## config.mk

```make
export PLATFORM = ihp-sg13g2
export DESIGN_NAME = cube_input_sequencer_flat
export DESIGN_NICKNAME = d
export VERILOG_FILES = /design/src/rtl/cube_input_sequencer_pkg.sv /design/src/rtl/cube_input_sequencer_if.sv /design/src/rtl/cube_input_sequencer_colour_tally.sv /design/src/rtl/cube_input_sequencer.sv /design/src/flat_wrapper.sv
export SDC_FILE = /design/constraint.sdc
export NUM_CORES = 1
export LEC_CHECK = 0
export ABC_CLOCK_PERIOD_IN_PS = 3850
export BUFFER_PORTS_ARGS = -buffer_cell sg13g2_buf_2
export CELL_PAD_IN_SITES_DETAIL_PLACEMENT = 0
export CELL_PAD_IN_SITES_GLOBAL_PLACEMENT = 1
export CORE_AREA = 18 18 264 267
export DETAILED_ROUTE_END_ITERATION = 7
export DIE_AREA = 0 0 282 285
export PLACE_DENSITY = 0.8
export SYNTH_ARGS = -nofsm -noshare
export SYNTH_HDL_FRONTEND = slang
export SYNTH_HIERARCHICAL = 1
export SYNTH_SLANG_ARGS = --single-unit
```

## constraint.sdc

```tcl
create_clock -name clk -period 3.85 [get_ports clk]
set_input_delay 0.5775 -clock clk [delete_from_list [all_inputs] [get_ports clk]]
set_output_delay 0.5775 -clock clk [all_outputs]
set_load 0.05 [all_outputs]
```

## src/rtl/cube_input_sequencer_pkg.sv

```systemverilog
// cube_state_pkg: colour codes, facelet geometry, centre table and sequencer states
package cube_state_pkg;
  localparam int NUM_FACELETS = 54;
  localparam int STATE_W = 3 * NUM_FACELETS;
  localparam logic [5:0] LAST_IDX = 6'd53;
  localparam logic [2:0] C_NONE = 3'b000, C_ILLEGAL = 3'b001, C_G = 3'b010, C_B = 3'b011;
  localparam logic [2:0] C_R = 3'b100, C_O = 3'b101, C_Y = 3'b110, C_W = 3'b111;
  localparam logic [5:0] CENTRE_IDX [6] = '{6'd4, 6'd13, 6'd22, 6'd31, 6'd40, 6'd49};
  localparam logic [2:0] CENTRE_COL [6] = '{C_W, C_R, C_G, C_Y, C_O, C_B};
  typedef enum logic [2:0] {S_IDLE, S_ARM, S_STORE, S_RELEASE, S_CHECK, S_DONE, S_ERR} state_t;
  function automatic logic is_centre(input logic [5:0] i);
    is_centre = 1'b0;
    for (int f = 0; f < 6; f++) is_centre = is_centre | (i == CENTRE_IDX[f]);
  endfunction
  function automatic logic [STATE_W-1:0] centre_state();
    centre_state = '0;
    for (int f = 0; f < 6; f++) centre_state[3*int'(CENTRE_IDX[f]) +: 3] = CENTRE_COL[f];
  endfunction
endpackage

```

## src/rtl/cube_input_sequencer_if.sv

```systemverilog
// cube_input_sequencer_if: control, chooser and result signals of the sequencer
interface cube_input_sequencer_if;
  import cube_state_pkg::*;
  logic start;
  logic undo;
  logic [2:0] chooser_colour;
  logic chooser_active;
  logic [5:0] facelet_idx;
  logic [STATE_W-1:0] cube_state;
  logic busy;
  logic state_valid;
  logic count_error;
  modport master(output start, undo, chooser_colour,
                 input chooser_active, facelet_idx, cube_state, busy, state_valid, count_error);
  modport slave(input start, undo, chooser_colour,
                output chooser_active, facelet_idx, cube_state, busy, state_valid, count_error);
endinterface

```

## src/rtl/cube_input_sequencer_colour_tally.sv

```systemverilog
// colour_tally: serial per-colour counters; pass reflects counts including the current input
module colour_tally
  import cube_state_pkg::*;
(
  input  logic       clk,
  input  logic       rst,
  input  logic       clr,
  input  logic       en,
  input  logic [2:0] colour,
  output logic       pass
);
  logic [5:0] cnt_q [6];
  logic [5:0] cnt_d [6];
  always_comb begin
    pass = 1'b1;
    for (int c = 0; c < 6; c++) begin
      cnt_d[c] = clr ? 6'd0 : cnt_q[c] + 6'(en && colour == C_G + 3'(c));
      pass = pass && cnt_d[c] == 6'd9;
    end
  end
  always_ff @(posedge clk or posedge rst)
    if (rst) for (int c = 0; c < 6; c++) cnt_q[c] <= '0;
    else cnt_q <= cnt_d;
endmodule

```

## src/rtl/cube_input_sequencer.sv

```systemverilog
// cube_input_sequencer: walks the 54 facelets through the colour chooser and validates the colour counts
module cube_input_sequencer
  import cube_state_pkg::*;
#(
  parameter int GAP_CYCLES     = 15000,
  parameter int TIMEOUT_CYCLES = 0
) (
  input logic clk,
  input logic rst,
  cube_input_sequencer_if.slave bus
);
  localparam int MAXV = GAP_CYCLES > TIMEOUT_CYCLES ? (GAP_CYCLES > 54 ? GAP_CYCLES : 54)
                                                    : (TIMEOUT_CYCLES > 54 ? TIMEOUT_CYCLES : 54);
  localparam int CW = $clog2(MAXV + 1);
  localparam logic [CW-1:0] GAP_LAST = CW'(GAP_CYCLES - 1);
  localparam logic [CW-1:0] TMO_LAST = CW'(TIMEOUT_CYCLES > 0 ? TIMEOUT_CYCLES - 1 : 0);
  state_t state_q, state_d;
  logic [5:0] idx_q, idx_d, prev_idx, next_idx;
  logic [STATE_W-1:0] cube_q, cube_d;
  logic [CW-1:0] cnt_q, cnt_d;
  logic [2:0] colour_q, colour_d;
  logic back_q, back_d;
  logic active_q, active_d, busy_q, busy_d, valid_q, valid_d, err_q, err_d;
  logic tally_pass;
  assign prev_idx = is_centre(idx_q - 6'd1) ? idx_q - 6'd2 : idx_q - 6'd1;
  assign next_idx = is_centre(idx_q + 6'd1) ? idx_q + 6'd2 : idx_q + 6'd1;
  colour_tally u_tally (
    .clk(clk), .rst(rst), .clr(state_q != S_CHECK), .en(state_q == S_CHECK),
    .colour(cube_q[3*int'(cnt_q[5:0]) +: 3]), .pass(tally_pass)
  );
  always_comb begin
    state_d = state_q;
    idx_d = idx_q;
    cube_d = cube_q;
    cnt_d = cnt_q + CW'(1);
    colour_d = colour_q;
    back_d = back_q;
    if (bus.start) begin
      state_d = S_ARM;
      idx_d = '0;
      cube_d = centre_state();
      cnt_d = '0;
    end else case (state_q)
      S_ARM:
        if (bus.undo && idx_q != '0) begin
          state_d = S_RELEASE;
          idx_d = prev_idx;
          cube_d[3*int'(prev_idx) +: 3] = C_NONE;
          back_d = 1'b1;
          cnt_d = '0;
        end else if (bus.chooser_colour > C_ILLEGAL) begin
          state_d = S_STORE;
          colour_d = bus.chooser_colour;
        end else if (TIMEOUT_CYCLES > 0 && cnt_q == TMO_LAST) state_d = S_IDLE;
      S_STORE: begin
        cube_d[3*int'(idx_q) +: 3] = colour_q;
        back_d = 1'b0;
        cnt_d = '0;
        state_d = S_RELEASE;
      end
      S_RELEASE:
        if (cnt_q == GAP_LAST) begin
          cnt_d = '0;
          state_d = (!back_q && idx_q == LAST_IDX) ? S_CHECK : S_ARM;
          idx_d = (back_q || idx_q == LAST_IDX) ? idx_q : next_idx;
        end
      S_CHECK: if (cnt_q[5:0] == LAST_IDX) state_d = tally_pass ? S_DONE : S_ERR;
      default: ;
    endcase
    active_d = state_d == S_ARM;
    busy_d = state_d inside {S_ARM, S_STORE, S_RELEASE, S_CHECK};
    valid_d = state_d == S_DONE;
    err_d = state_d == S_ERR;
  end
  always_ff @(posedge clk or posedge rst)
    if (rst) begin
      state_q <= S_IDLE;
      idx_q <= '0;
      cube_q <= '0;
      cnt_q <= '0;
      colour_q <= '0;
      back_q <= 1'b0;
      active_q <= 1'b0;
      busy_q <= 1'b0;
      valid_q <= 1'b0;
      err_q <= 1'b0;
    end else begin
      state_q <= state_d;
      idx_q <= idx_d;
      cube_q <= cube_d;
      cnt_q <= cnt_d;
      colour_q <= colour_d;
      back_q <= back_d;
      active_q <= active_d;
      busy_q <= busy_d;
      valid_q <= valid_d;
      err_q <= err_d;
    end
  assign bus.chooser_active = active_q;
  assign bus.facelet_idx = idx_q;
  assign bus.cube_state = cube_q;
  assign bus.busy = busy_q;
  assign bus.state_valid = valid_q;
  assign bus.count_error = err_q;
endmodule

```

## src/flat_wrapper.sv

```systemverilog
// flat-port wrapper written by rule: the top's interface ports become plain ports
module cube_input_sequencer_flat import cube_state_pkg::*;
#(
  parameter int GAP_CYCLES     = 15000,
  parameter int TIMEOUT_CYCLES = 0
)
  (clk, rst, bus_start, bus_undo, bus_chooser_colour, bus_chooser_active, bus_facelet_idx, bus_cube_state, bus_busy, bus_state_valid, bus_count_error);
  cube_input_sequencer_if bus_i ();
  input logic clk;
  input logic rst;
  input wire logic [$bits(bus_i.start)-1:0] bus_start;
  input wire logic [$bits(bus_i.undo)-1:0] bus_undo;
  input wire logic [$bits(bus_i.chooser_colour)-1:0] bus_chooser_colour;
  output wire logic [$bits(bus_i.chooser_active)-1:0] bus_chooser_active;
  output wire logic [$bits(bus_i.facelet_idx)-1:0] bus_facelet_idx;
  output wire logic [$bits(bus_i.cube_state)-1:0] bus_cube_state;
  output wire logic [$bits(bus_i.busy)-1:0] bus_busy;
  output wire logic [$bits(bus_i.state_valid)-1:0] bus_state_valid;
  output wire logic [$bits(bus_i.count_error)-1:0] bus_count_error;
  assign bus_i.start = bus_start;
  assign bus_i.undo = bus_undo;
  assign bus_i.chooser_colour = bus_chooser_colour;
  assign bus_chooser_active = bus_i.chooser_active;
  assign bus_facelet_idx = bus_i.facelet_idx;
  assign bus_cube_state = bus_i.cube_state;
  assign bus_busy = bus_i.busy;
  assign bus_state_valid = bus_i.state_valid;
  assign bus_count_error = bus_i.count_error;
  cube_input_sequencer #(.GAP_CYCLES(GAP_CYCLES), .TIMEOUT_CYCLES(TIMEOUT_CYCLES)) u_core (.clk(clk), .rst(rst), .bus(bus_i));
endmodule
```

=== Word level (Yosys, flattened, before mapping) ===
Cells that the tools add are included.

* Logic and storage cells: 148
* Output and inout bits: 172
* Register bits after elaboration: 229

* Mux-type cells: 32
* Shift-type cells: 5
* Multipliers: 3
* Reductions and logical operators: 24
* Equality and inequality tests: 42
* Order comparisons: 1
* Add/sub/neg operators: 13
* Bitwise gates (word level): 12

{| class="wikitable"
|+ Operators by type and width
! cell !! number
|-
| bitwise mux 162 bit || 2
|-
| 2-to-1 mux 162 bit || 2
|-
| one-hot mux 162 bit (2 select lines) || 1
|-
| variable shift 3 x 33 -> 162 bit (first input constant) || 2
|-
| indexed part select 162 x 32 -> 3 bit || 1
|-
| indexed part select 3 x 33 -> 162 bit || 1
|-
| indexed part select 3 x 33 -> 162 bit (first input constant) || 1
|-
| 2-to-1 mux 6 bit || 12
|-
| negator 32 -> 33 bit || 2
|-
| == test 6 x 4 -> 1 bit (second input constant) || 8
|-
| 2-to-1 mux 14 bit || 3
|-
| one-hot mux 14 bit (3 select lines) || 1
|-
| adder 6 x 1 -> 6 bit || 6
|-
| == test 6 bit (second input constant) || 6
|-
| == test 3 bit (second input constant) || 8
|-
| == test 6 x 5 -> 1 bit (second input constant) || 4
|-
| multiplier 2 x 6 -> 8 bit (first input constant) || 3
|-
| == test 3 x 2 -> 1 bit (second input constant) || 6
|-
| 2-to-1 mux 3 bit || 6
|-
| adder 14 x 1 -> 14 bit (second input constant) || 1
|-
| == test 14 bit (second input constant) || 1
|-
| logical AND 1 bit || 13
|-
| == test 6 x 3 -> 1 bit (second input constant) || 2
|-
| one-hot mux 3 bit (4 select lines) || 1
|-
| other kinds (24) || 39
|}

=== Logic depth before layout (Yosys ltp) ===
Gate-level depths: netlist of run 1.

* Word-level depth: 18
* Gate-level depth with buffers: 21

=== Hierarchy ===
The synthesis of run 1 kept the hierarchy.

{| class="wikitable"
|+ By module, submodules not included
! module !! times used !! cells each !! area each (µm²)
|-
| cube_input_sequencer || 1 || 1200 || 20289.6
|-
| colour_tally || 1 || 215 || 3654.2
|}

=== Least setup slack after synthesis of run 1 ===
No wires, ideal clock.

* Path type: reg2reg
* From: register u_core/cnt_q[0] (netlist name)
* To: register u_core.colour_q[1]
* Setup time: 0.122 ns
* Data required time: 3.728 ns
* Path buffers: 5
* Stages on the path, launching flop included: 21
* Data arrival time: 2.986 ns
* Period minus slack after synthesis: 3.108 ns
* Slack: 0.742 ns
* Cell sequence: dfrbpq_1 buf_2 buf_2 buf_2 mux4_1 mux4_1 a21oi_1 nand2_1 buf_16 nand2b_2 nor3_2 a21oi_1 nor4_2 and4_1 and4_1 nor2_1 a22oi_1 a21o_1 or4_1 buf_2 mux2_1

{| class="wikitable"
|+ RTL lines
! item !! RTL line !! source
|-
| to (signal assigned) || cube_input_sequencer.sv:92 || <nowiki>colour_q <= colour_d;</nowiki>
|-
| to (decl) || cube_input_sequencer.sv:21 || <nowiki>logic [2:0] colour_q, colour_d;</nowiki>
|}

==> summary.txt, run 1 <==
Die
  • Initial Util: 0.3965
  • Site Rows: 65
  • Die Area: 0.08037 sq mm
  • Core Footprint: 0.06038 sq mm
  • Die width: 282 um
  • Die Ht: around 290 um
  • Tapcell Cnt: 0
  • # IOs: 179

Layout
  • Final nets: 1679
  • Fin util: 0.4506
  • Diodes inserted: 0
  • Layout fillers: around 3600
  • Area growth syn-to-layout: 13.62%
  • Share of layout cells above drive strength 1: 0.1559

Detailed routing
  • Metal3 wire length: around 32000 um
  • Total wire length: 69020 um
  • Routed len/inst: 41.23 um
  • Via count: 12404
  • Vias per std cell: 7.410
  • 1st-pass router iterations: 7
  • Initial drt markers: 1064
  • Antenna Violating Nets Remaining: 0
  • Routed length on Metal2: 32050 um
  • DRC viols: 0
  • Metal4 wire length: 4461 um

Clocking
  • Clock Sinks: ~230
  • CTS resizes: 0
  • Total CTS buffers: 38
  • CTS root buffer: buf_8
  • CTS tree: done
  • Clk Latency, worst-skew pair: 0.30 ns
  • Clk slew on worst S/H paths: approximately 0.03 ns
  • Number of H-tree levels: 3
  • Cts hold-fix bufs: 0
  • # Post-CTS Setup Buffers: 0
  • Clock buffer depth: 3

STA
  • Hold Fails Final Rpt: 0
  • Setup Skew: 0.01587 ns
  • Max-slew violations: 0
  • Setup TNS: 0 ns
  • RSZ-0062 raised after global routing: no
  • Final setup viols: 0
  • Final critical-path share of the clock period: 0.9225
  • Worst slew pin tran: 0.5240 ns
  • Rel. slew slack: 0.7910
  • Fmax: 281.6 MHz
  • Pins over their fanout limit: 0
  • Crit path time final: 3.552 ns

Logic synthesis
  • Sequential share of the synthesized area: 0.4685
  • Post-Syn Nets: 1422
  • Yosys reg bits: 229
  • Mapped Area: between 0.02 and 0.025 sq mm
  • Most common cell in the synthesized netlist: dfrbpq_1
  • Ys Warns: 5
  • Most frequent cells after synthesis: 229 x dfrbpq_1, 156 x o21ai_1, 153 x nor2_1
  • Top post-synthesis cells by area: dfrbpq_1 47%, mux4_1 7.5%, o21ai_1 5.9%, nor2_1 4.6%, a21o_1 4.6%
  • Syn_area_per_cell: 16.92 sq um
  • Main flop type after synthesis: dfrbpq_1
  • Area share of the largest cell type after synthesis: 0.4685
  • Syn Inst Count: around 1400
  • Dominant cell type by area after synthesis: dfrbpq_1
  • Cell variety after synth: 41

Worst setup path
  • Worst r2r src: u_core/cnt_q[0]
  • Crit path launch type: flip-flop
  • Worst path arrival time: between 3 and 4 ns
  • Largest delay share family, worst path: simple AND/OR/NAND/NOR gates
  • Worst path slowest cell: buf_1
  • CP max FO: 8
  • CP bufs+invs: 3
  • Worst setup EP type: flip-flop
  • Critical Path Max Stage Delay: around 0.3 ns
  • Crit Path Class: reg2reg
  • Crit path cell chain: buf_1 > buf_1 > mux4_1 > mux4_1 > a21oi_1 > a22oi_1 > nand2b_1 > buf_1 > nor2_1 > xnor2_1 > and4_1 > and4_1 > and4_1 > nor2_1 > a22oi_1 > a21o_1 > or4_1 > mux2_1
  • Launch point of the worst path: u_core/cnt_q[0]
  • R2R Setup Slk: 0.30 ns
  • CP Data Required Time: roughly 4 ns

Power and ir drop
  • Clk pwr share: 0.297
  • Net Sw Power: about 1.9 mW
  • P per Cell Area: approximately 260 mW/mm^2
  • Worst vdd ir: 0.007042 V
  • Comb power frac: 0.233
  • Pleak: 2207 nW
  • Sequential share of power: 0.471
  • Sw frac: 0.2681
  • Int Pwr: 5.268 mW

Flow run
  • Max-cap violations: 0

Placed design
  • RePlAce Congestion: 0.5613
  • Number of port buffers: 178
  • Post-DP HPWL: about 56000 um

Global route
  • Pin count of the biggest net entering global routing: 9
  • Vias in the first global route: about 12000
  • Total gr overflow: 0
  • Gr usage total: 0.1090
  • Initial antenna violation count: 0
  • First-pass GRT wire length: 98160 um

Hold path
  • Hold path start: u_core/bus.cube_state[68]
  • Hold WC Path Type: reg2reg

Run status
  • Outcome: completed
-- path summary, 6_finish.rpt --
check / end / depth (start not counted)
min reg2reg: u_core/bus.cube_state[68] / 2
max: u_core/colour_q[1] / 18
max reg2reg: u_core/colour_q[1] / 18
min: u_core/bus.cube_state[68] / 2
max in group asynchronous: u_core/bus.cube_state[86] / 6
min in group asynchronous: u_core/cnt_q[6] / 2
-- tightest hold or removal path: cells and delay by family, from the launching register on --
| kind | cells | cell delay, ns |
|---|---|---|
| AOI/OAI and AO/OA | 1 | 0.04 |
| and+or+nand+nor | 1 | 0.04 |
| DFF | 1 | 0.19 |
-- cell type report --
type / instances / area (sq um) / area share
clock buffer: 42 / 1687 / 0.06202
inverter: 48 / 266.7 / 0.009803
multi-input combinational: 1028 / 11320 / 0.4162
sequential: 229 / 11220 / 0.4123
timing repair buffer: 327 / 2711 / 0.09963
-- sequential cells by signal, indices dropped and copies added, names as in the netlist --
| name | flops |
|---|---|
| u_core/back_q | 1 |
| u_core/bus.busy | 1 |
| u_core/bus.chooser_active | 1 |
| u_core/bus.count_error | 1 |
| u_core/bus.cube_state | 162 |
| u_core/bus.facelet_idx | 6 |
| u_core/bus.state_valid | 1 |
| u_core/cnt_q | 14 |
| u_core/colour_q | 3 |
| u_core/state_q | 3 |
| u_core/u_tally/cnt_q | 36 |
-- cells in the final DEF, fill, tap and decap left out, drive strengths merged --
| cell | count |
|---|---|
| nand4 | 23 |
| a21o | 87 |
| nand2 | 153 |
| mux4 | 47 |
| nor2b | 25 |
| nand3 | 49 |
| and2 | 31 |
| dfrbpq | 229 |
| or3 | 3 |
| nand3b | 4 |
| xor2 | 20 |
| nor4 | 21 |
| a22oi | 21 |
| and4 | 8 |
| buf | 369 |
| or2 | 14 |
| a221oi | 13 |
| or4 | 4 |
| a21oi | 45 |
| nor2 | 159 |
| mux2 | 18 |
| inv | 48 |
| o21ai | 156 |
| xnor2 | 32 |
| and3 | 3 |
| nand2b | 21 |
| nor3 | 71 |
-- cells by family after synthesis --
kind of cell | count (synthesis) | synth area share
muxes | 65 | 0.08843
AOI/OAI and AO/OA | 322 | 0.1402
xor gates and xnor gates | 52 | 0.03152
buffers and inverters | 158 | 0.05858
DFF | 229 | 0.4685
and+or+nand+nor | 589 | 0.2128
-- per-stage QoR --
step | setup WS [ns] | instance area [sq um] | cells | total power [mW] | hold slack [ns]
after floorplan | 0.7417 | 23950 | 1415 | 4.637 | 0.2815
after global placement | 0.4610 | 25520 | 1632 | 5.038 | 0.2925
after detailed placement | 0.3540 | 25520 | 1632 | 5.042 | 0.2961
after CTS | 0.3249 | 27210 | 1674 | 7.151 | 0.3084
after global routing | 0.04386 | 27210 | 1674 | 7.371 | 0.3247
final | 0.2984 | 27210 | 1674 | 7.201 | 0.3125
-- power groups by stage --
| stage | registers [mW] | logic, mW | clock network [mW] |
|---|---|---|---|
| 6_report | 3.39 | 1.67 | 2.14 |
| 3_5_place_dp | 3.42 | 1.63 | 0 |
| 3_3_place_gp | 3.42 | 1.62 | 0 |
| 2_1_floorplan | 3.44 | 1.20 | 0 |
| 5_1_grt | 3.40 | 1.76 | 2.21 |
| 4_1_cts | 3.39 | 1.63 | 2.13 |
-- metal layers --
layer,vias up,share of wire,global-route usage
Metal5,-,0.0051,0
Metal4,42,0.065,0.004429
Metal3,662,0.47,0.1815
Metal2,5996,0.46,0.2588
Metal1,5704,-,-
(Power assumes the default switching activity.)
==> run 2, diff against run 1 <==
--- a/config.mk
+++ b/config.mk
@@ -5,14 +5,15 @@
 export SDC_FILE = /design/constraint.sdc
 export NUM_CORES = 1
 export LEC_CHECK = 0
-export ABC_CLOCK_PERIOD_IN_PS = 3850
+export ABC_CLOCK_PERIOD_IN_PS = 3800
 export BUFFER_PORTS_ARGS = -buffer_cell sg13g2_buf_2
 export CELL_PAD_IN_SITES_DETAIL_PLACEMENT = 0
 export CELL_PAD_IN_SITES_GLOBAL_PLACEMENT = 1
 export CORE_AREA = 18 18 264 267
+export CTS_CLUSTER_SIZE = 7
 export DETAILED_ROUTE_END_ITERATION = 7
 export DIE_AREA = 0 0 282 285
-export PLACE_DENSITY = 0.8
+export PLACE_DENSITY = 0.77
 export SYNTH_ARGS = -nofsm -noshare
 export SYNTH_HDL_FRONTEND = slang
 export SYNTH_HIERARCHICAL = 1
==> constraint.sdc (replaced) <==
create_clock -name clk -period 3.8 [get_ports clk]
set_input_delay 0.57 -clock clk [delete_from_list [all_inputs] [get_ports clk]]
set_output_delay 0.57 -clock clk [all_outputs]
set_load 0.05 [all_outputs]
==> summary.txt, run 2 (synthesized netlist as in run 1, its figures left out) <==
Clocking
  • CTS tree: done (unchanged)
  • Clock buffer depth: 3 (unchanged)
  • Clk Latency, worst-skew pair: 0.32 ns (was 0.30 ns)
  • Total CTS buffers: 42 (was 38)
  • Number of H-tree levels: 3 (unchanged)
  • # Post-CTS Setup Buffers: 0 (unchanged)
  • Clk slew on worst S/H paths: 0.03 ns (about the same)
  • Cts hold-fix bufs: 0 (unchanged)
  • CTS resizes: 0 (unchanged)
  • Clock Sinks: 229 (unchanged)
  • CTS root buffer: buf_8 (unchanged)

Power and ir drop
  • Sw frac: 0.2662 (was 0.2681)
  • Worst vdd ir: 0.008715 V (was 0.007042 V)
  • Int Pwr: 5.624 mW (was 5.268 mW)
  • Pwr Total: 7.668 mW (was 7.201 mW)
  • Sequential share of power: 0.448 (was 0.471)
  • Clk pwr share: 0.326 (was 0.297)
  • Net Sw Power: 2.042 mW (was 1.930 mW)
  • Comb power frac: 0.226 (was 0.233)
  • Pleak: 2200 nW (was 2207 nW)
  • P per Cell Area: 277.8 mW/mm^2 (was 264.7 mW/mm^2)

STA
  • Pins over their fanout limit: 0 (unchanged)
  • Worst slew pin tran: 0.5576 ns (was 0.5240 ns)
  • Setup Skew: 0.01721 ns (was 0.01587 ns)
  • Final worst setup slack: 0.3746 ns (was 0.2984 ns)
  • Crit path time final: 3.425 ns (was 3.552 ns)
  • Fmax: 291.9 MHz (was 281.6 MHz)
  • Final critical-path share of the clock period: 0.9014 (was 0.9225)
  • Rel. slew slack: 0.7776 (was 0.7910)
  • Hold Fails Final Rpt: 0 (unchanged)
  • Final setup viols: 0 (unchanged)
  • RSZ-0062 raised after global routing: no (unchanged)
  • Max-slew violations: 0 (unchanged)
  • Setup TNS: 0 ns (unchanged)

Placed design
  • RePlAce Congestion: 0.5583 (was 0.5613)
  • Number of port buffers: 178 (unchanged)
  • Place WS: 0.3968 ns (was 0.3540 ns)
  • Post-DP HPWL: 57310 um (was 55870 um)

Die
  • Site Rows: 65 (unchanged)
  • Die Area: 0.08037 sq mm (unchanged)
  • Core Footprint: 0.06038 sq mm (unchanged)
  • Initial Util: 0.3965 (unchanged)
  • Die Ht: 285 um (unchanged)
  • # IOs: 179 (unchanged)
  • Tapcell Cnt: 0 (unchanged)
  • Die width: 282 um (unchanged)

Layout
  • Fin util: 0.4572 (was 0.4506)
  • Commonest non-fill, non-tap cells in the layout: 229 x dfrbpq_1, 185 x buf_2, 156 x o21ai_1, 153 x nor2_1, 142 x buf_1 (was 229 x dfrbpq_1, 186 x buf_2, 156 x o21ai_1, 153 x nor2_1)
  • Max reg flops: 162 (unchanged)
  • Area growth syn-to-layout: 15.28% (was 13.62%)
  • Layout fillers: 3588 (was 3621)
  • Share of layout cells above drive strength 1: 0.1608 (was 0.1559)
  • Reg area: 0.01122 sq mm (unchanged)
  • Final nets: 1686 (was 1679)
  • Most common cell after layout, fill and taps aside: dfrbpq_1 (unchanged)
  • Diodes inserted: 0 (unchanged)
  • Area of the multi-input gates: 0.01132 sq mm (unchanged)

Hold path
  • Hold WC Path Type: reg2reg (unchanged)

Detailed routing
  • Total wire length: 70550 um (was 69020 um)
  • Antenna Violating Nets Remaining: 0 (unchanged)
  • Via count: 12385 (was 12404)
  • 1st-pass router iterations: 5 (was 7)
  • DRC viols: 0 (unchanged)
  • Initial drt markers: 1168 (was 1064)
  • Vias per std cell: 7.350 (was 7.410)
  • Routed len/inst: 41.87 um (was 41.23 um)

Global route
  • Vias in the first global route: 11970 (was 11933)
  • First-pass GRT wire length: 100300 um (was 98160 um)
  • Total gr overflow: 0 (unchanged)
  • Gr usage total: 0.1120 (was 0.1090)
  • Pin count of the biggest net entering global routing: 9 (unchanged)
  • Initial antenna violation count: 0 (unchanged)

Worst setup path
  • R2R Setup Slk: 0.37 ns (was 0.30 ns)
  • Crit Path Class: reg2reg (unchanged)
  • CP max FO: 8 (unchanged)
  • Crit path launch type: flip-flop (unchanged)
  • Reg2Reg Depth: 19 (was 18)
  • Worst Setup EP: u_core/colour_q[2] (was u_core/colour_q[1])
  • Launch point of the worst path: u_core/cnt_q[1] (was u_core/cnt_q[0])
  • FF-to-FF End: u_core/colour_q[2] (was u_core/colour_q[1])
  • Worst r2r src: u_core/cnt_q[1] (was u_core/cnt_q[0])
  • Worst path arrival time: 3.61 ns (was 3.72 ns)
  • Worst setup EP type: flip-flop (unchanged)
  • CP Data Required Time: 3.98 ns (was 4.02 ns)

Flow run
  • Max-cap violations: 0 (unchanged)

Run status
  • Outcome: completed (unchanged)
[run 2: changes by cell type in the layout (fill, tap and decap cells not counted), sizes merged]
cell / previous run / this run
buf: 369 / 379
inv: 48 / 49
[run 2: how the worst min path moves through the flow]
stage	start	endpoint	slack [ns]	cells past startpoint
floorplan	u_core/back_q	u_core/back_q	0.28	2
global placement	u_core/bus.cube_state[114]	u_core/bus.cube_state[114]	0.29	2
detailed placement	u_core/bus.cube_state[114]	u_core/bus.cube_state[114]	0.30	2
CTS	u_core/bus.cube_state[114]	u_core/bus.cube_state[114]	0.30	2
global route	u_core/bus.cube_state[123]	u_core/bus.cube_state[123]	0.32	2
finish	u_core/bus.cube_state[123]	u_core/bus.cube_state[123]	0.31	2
[run 2: routing by layer]
metal / up-vias / wire [um] / share of wire / global-route usage
Metal5: - / 128 / 0.0018 / 0
Metal4: 15 / 4224 / 0.060 / 0.002377
Metal3: 617 / 33230 / 0.47 / 0.1881
Metal1: 5736 / - / - / -
Metal2: 6017 / 32980 / 0.47 / 0.2659
[run 2: stage by stage]
stage / cells / area, sq um / hold WS [ns]
2_1_floorplan: 1415 / 23950 / 0.2815
3_3_place_gp: 1635 / 25570 / 0.2936
3_5_place_dp: 1635 / 25570 / 0.2968
4_1_cts: 1685 / 27600 / 0.3037
5_1_grt: 1685 / 27600 / 0.3202
6_report: 1685 / 27600 / 0.3053
[run 2: final cells by class]
type	count	share of cell area
inverters	48	0.009662
multi-input cells	1028	0.4102
clock buffers	49	0.07342
repair buffers	330	0.1000
flip-flops and latches	229	0.4064
clock inverters	1	0.0002629
[run 2: critical path, cell delays in order (launching register included)]
cell and delay [ns]:
dfrbpq_1 0.34, buf_1 0.24, buf_2 0.19, mux4_1 0.15, a22oi_1 0.08, nor3_1 0.11
nor3_1 0.06, a221oi_1 0.28, buf_1 0.23, nand2b_2 0.15, nor3_2 0.20, a21oi_1 0.12
nor4_2 0.15, and4_1 0.19, and4_1 0.20, nor2_1 0.05, a22oi_1 0.08, a21o_1 0.15
or4_1 0.15, mux2_1 0.17
[run 2: power groups by stage]
stage               logic [mW]  clock network (mW)  registers [mW]
detailed placement        1.67                   0            3.46
global route              1.82                2.59            3.44
CTS                       1.68                2.50            3.43
floorplan                 1.22                   0            3.48
global placement          1.66                   0            3.46
finish                    1.73                2.50            3.44
==> run 3, diff against run 2 <==
--- a/config.mk
+++ b/config.mk
@@ -5,7 +5,7 @@
 export SDC_FILE = /design/constraint.sdc
 export NUM_CORES = 1
 export LEC_CHECK = 0
-export ABC_CLOCK_PERIOD_IN_PS = 3800
+export ABC_CLOCK_PERIOD_IN_PS = 2900
 export BUFFER_PORTS_ARGS = -buffer_cell sg13g2_buf_2
 export CELL_PAD_IN_SITES_DETAIL_PLACEMENT = 0
 export CELL_PAD_IN_SITES_GLOBAL_PLACEMENT = 1
@@ -13,7 +13,7 @@
 export CTS_CLUSTER_SIZE = 7
 export DETAILED_ROUTE_END_ITERATION = 7
 export DIE_AREA = 0 0 282 285
-export PLACE_DENSITY = 0.77
+export PLACE_DENSITY = 0.8
 export SYNTH_ARGS = -nofsm -noshare
 export SYNTH_HDL_FRONTEND = slang
 export SYNTH_HIERARCHICAL = 1
==> constraint.sdc (replaced) <==
create_clock -name clk -period 2.9 [get_ports clk]
set_input_delay 0.435 -clock clk [delete_from_list [all_inputs] [get_ports clk]]
set_output_delay 0.435 -clock clk [all_outputs]
set_load 0.05 [all_outputs]
==> summary.txt, run 3 (synthesized netlist as in run 1, its figures left out) <==
Clocking
  • Clk Latency, worst-skew pair: 0.32 ns (about the same)
  • Clock buffer depth: 3 (unchanged)
  • Total CTS buffers: 42 (unchanged)
  • Clock Sinks: 229 (unchanged)
  • Clk slew on worst S/H paths: 0.02 ns (was 0.03 ns)
  • CTS tree: done (unchanged)
  • CTS root buffer: buf_8 (unchanged)
  • Cts hold-fix bufs: 0 (unchanged)
  • Number of H-tree levels: 3 (unchanged)

Worst setup path
  • Worst r2r src: u_core/cnt_q[0] (was u_core/cnt_q[1])
  • Most used cell along the critical path: buf_8
  • Crit Path Class: reg2reg (unchanged)
  • CP bufs+invs: 10 (was 3)
  • CP max FO: 7 (was 8)
  • Reg2Reg Depth: 24 (was 19)
  • Launch point of the worst path: u_core/cnt_q[0] (was u_core/cnt_q[1])
  • R2R Setup Slk: -0.13 ns (was 0.37 ns)
  • Worst setup EP type: flip-flop (unchanged)
  • Crit path cell chain: buf_16 > buf_2 > buf_16 > mux4_1 > mux4_1 > inv_1 > a221oi_1 > buf_8 > buf_8 > nand2b_2 > buf_8 > nor3_2 > a21oi_2 > nor4_2 > and4_1 > and4_2 > nor2_2 > a22oi_1 > a21o_1 > buf_2 > buf_8 > inv_2 > nor2_2 > xnor2_1 (was buf_1 > buf_2 > mux4_1 > a22oi_1 > nor3_1 > nor3_1 > a221oi_1 > buf_1 > nand2b_2 > nor3_2 > a21oi_1 > nor4_2 > and4_1 > and4_1 > nor2_1 > a22oi_1 > a21o_1 > or4_1 > mux2_1)
  • Worst path slowest cell: mux4_1 (was dfrbpq_1)
  • Worst path arrival time: 3.22 ns (was 3.61 ns)
  • Crit path launch type: flip-flop (unchanged)
  • Largest delay share family, worst path: simple AND/OR/NAND/NOR gates (unchanged)
  • FF-to-FF End: u_core/bus.busy (was u_core/colour_q[2])
  • CP Data Required Time: 3.09 ns (was 3.98 ns)
  • Critical Path Max Stage Delay: 0.24 ns (was 0.34 ns)

Die
  • Core Footprint: 0.06038 sq mm (unchanged)
  • Site Rows: 65 (unchanged)
  • Die width: 282 um (unchanged)
  • Die Area: 0.08037 sq mm (unchanged)
  • Tapcell Cnt: 0 (unchanged)
  • Die Ht: 285 um (unchanged)
  • Initial Util: 0.3965 (unchanged)
  • # IOs: 179 (unchanged)

STA
  • Rel. slew slack: 0.7961 (was 0.7776)
  • Final critical-path share of the clock period: 1.046 (was 0.9014)
  • Pins over their fanout limit: 0 (unchanged)
  • Crit path time final: 3.033 ns (was 3.425 ns)
  • Final setup viols: 9 (was 0)
  • Final worst setup slack: -0.1326 ns (was 0.3746 ns)
  • Worst slew pin tran: 0.5112 ns (was 0.5576 ns)
  • RSZ-0062 raised after global routing: yes (was no)
  • Fmax: 329.8 MHz (was 291.9 MHz)
  • Setup Skew: 0.01568 ns (was 0.01721 ns)
  • Max-slew violations: 0 (unchanged)
  • Hold Fails Final Rpt: 0 (unchanged)

Detailed routing
  • Vias per std cell: 7.164 (was 7.350)
  • Via count: 12616 (was 12385)
  • Initial drt markers: 1011 (was 1168)
  • DRC viols: 0 (unchanged)
  • 1st-pass router iterations: 5 (unchanged)
  • Routed len/inst: 40.18 um (was 41.87 um)
  • Antenna Violating Nets Remaining: 0 (unchanged)
  • Total wire length: 70760 um (was 70550 um)

Layout
  • Share of layout cells above drive strength 1: 0.1834 (was 0.1608)
  • Max reg flops: 162 (unchanged)
  • Commonest non-fill, non-tap cells in the layout: 228 x dfrbpq_1, 193 x buf_2, 192 x buf_1, 156 x o21ai_1, 145 x nor2_1 (was 229 x dfrbpq_1, 185 x buf_2, 156 x o21ai_1, 153 x nor2_1, 142 x buf_1)
  • Layout fillers: 3493 (was 3588)
  • Diodes inserted: 0 (unchanged)
  • Final nets: 1762 (was 1686)
  • Final instance area: 0.02872 sq mm (was 0.02760 sq mm)
  • Most common cell after layout, fill and taps aside: dfrbpq_1 (unchanged)
  • Area growth syn-to-layout: 19.96% (was 15.28%)

Hold path
  • Hold WC Path Type: reg2reg (unchanged)
  • Hold Path Sink: u_core/bus.cube_state[114] (was u_core/bus.cube_state[123])
  • Hold path start: u_core/bus.cube_state[114] (was u_core/bus.cube_state[123])
  • Hold path depth: 2 (unchanged)

Global route
  • Pin count of the biggest net entering global routing: 9 (unchanged)
  • Initial antenna violation count: 0 (unchanged)
  • Total gr overflow: 0 (unchanged)
  • First-pass GRT wire length: 101000 um (was 100300 um)
  • Gr usage total: 0.1123 (was 0.1120)
  • Vias in the first global route: 12372 (was 11970)

Placed design
  • RePlAce Congestion: 0.5641 (was 0.5583)
  • Number of port buffers: 178 (unchanged)
  • Post-DP Area: 0.02611 sq mm (was 0.02557 sq mm)
  • Post-DP HPWL: 56900 um (was 57310 um)

Power and ir drop
  • Net Sw Power: 2.708 mW (was 2.042 mW)
  • Worst vdd ir: 0.006062 V (was 0.008715 V)
  • Clk pwr share: 0.321 (was 0.326)
  • Comb power frac: 0.238 (was 0.226)
  • Pleak: 2157 nW (was 2200 nW)
  • P per Cell Area: 355.4 mW/mm^2 (was 277.8 mW/mm^2)
  • Sw frac: 0.2652 (was 0.2662)
  • Int Pwr: 7.499 mW (was 5.624 mW)
  • Pwr Total: 10.21 mW (was 7.668 mW)
  • Sequential share of power: 0.441 (was 0.448)

Flow run
  • Max-cap violations: 0 (unchanged)

Run status
  • Failing checks: negative setup slack
  • Outcome: complete, but fails checks (was completed)
==> run 3: cell count changes in the layout (fill, tap and decap cells not counted), moves of 3 or more <==
cell	before	now
nor3_2	2	8
buf_16	40	46
nor3_1	69	63
nor2_1	153	145
nor4_2	4	7
buf_1	142	192
buf_8	10	21
nor4_1	17	14
buf_2	185	193
nor2_2	6	14
==> run 3: through the flow <==
step                      hold slack [ns]  setup TNS (ns)    util  std cells  setup WS (ns)
after floorplan                    0.2815               0       -       1415        0.02776
after global placement             0.2894               0  0.4324       1677       0.008830
after detailed placement           0.2909         -0.2159  0.4324       1677       -0.06370
after CTS                          0.2973       -0.001356  0.4710       1751      -0.001356
after global routing               0.2955          -1.656  0.4757       1761        -0.2209
final                              0.3045         -0.9109  0.4757       1761        -0.1326
==> run 3: cell type report <==
type,count,area (sq um),share of cell area
sequential,229,11220,0.3906
clock inverter,1,7.258,0.0002527
timing repair buffer,406,3743,0.1303
clock buffer,49,2027,0.07056
inverter,48,268.5,0.009349
multi-input combinational,1028,11460,0.3989
==> run 3: power by group through the flow <==
stage	Sequential, mW	Clock (mW)	Combinational, mW
after global routing	4.51	3.39	2.56
after CTS	4.50	3.27	2.31
after global placement	4.53	0	2.27
after floorplan	4.56	0	1.60
final	4.50	3.28	2.43
after detailed placement	4.53	0	2.28
==> run 3: layer usage <==
metal | vias to the layer above | wire length [um] | track usage
Metal3 | 611 | 32780 | 0.1882
Metal4 | 30 | 3776 | 0.003727
Metal2 | 6082 | 33820 | 0.2643
Metal1 | 5893 | - | -
Metal5 | - | 373 | 0.001145
==> run 3: worst max path at each step <==
stage / endpoint / depth (start not counted)
final: u_core/bus.busy / 24
after global routing: u_core/colour_q[2] / 22
after CTS: u_core/colour_q[2] / 21
after detailed placement: u_core/colour_q[2] / 19
after global placement: u_core/bus.busy / 20
after floorplan: u_core/colour_q[2] / 20
==> run 3: worst min-delay path, stage by stage (launching register included) <==
cell and delay (ns):
dfrbpq_1 0.18, nand2_1 0.04, o21ai_1 0.04
==> run 3: what timing repair did <==
item / in CTS / in global routing
setup buffers: 25 / 12
resized for setup: 10 / 33
cloned: 0 / 0
setup endpoints to repair: 5 / 10
pin swaps: 12 / 19
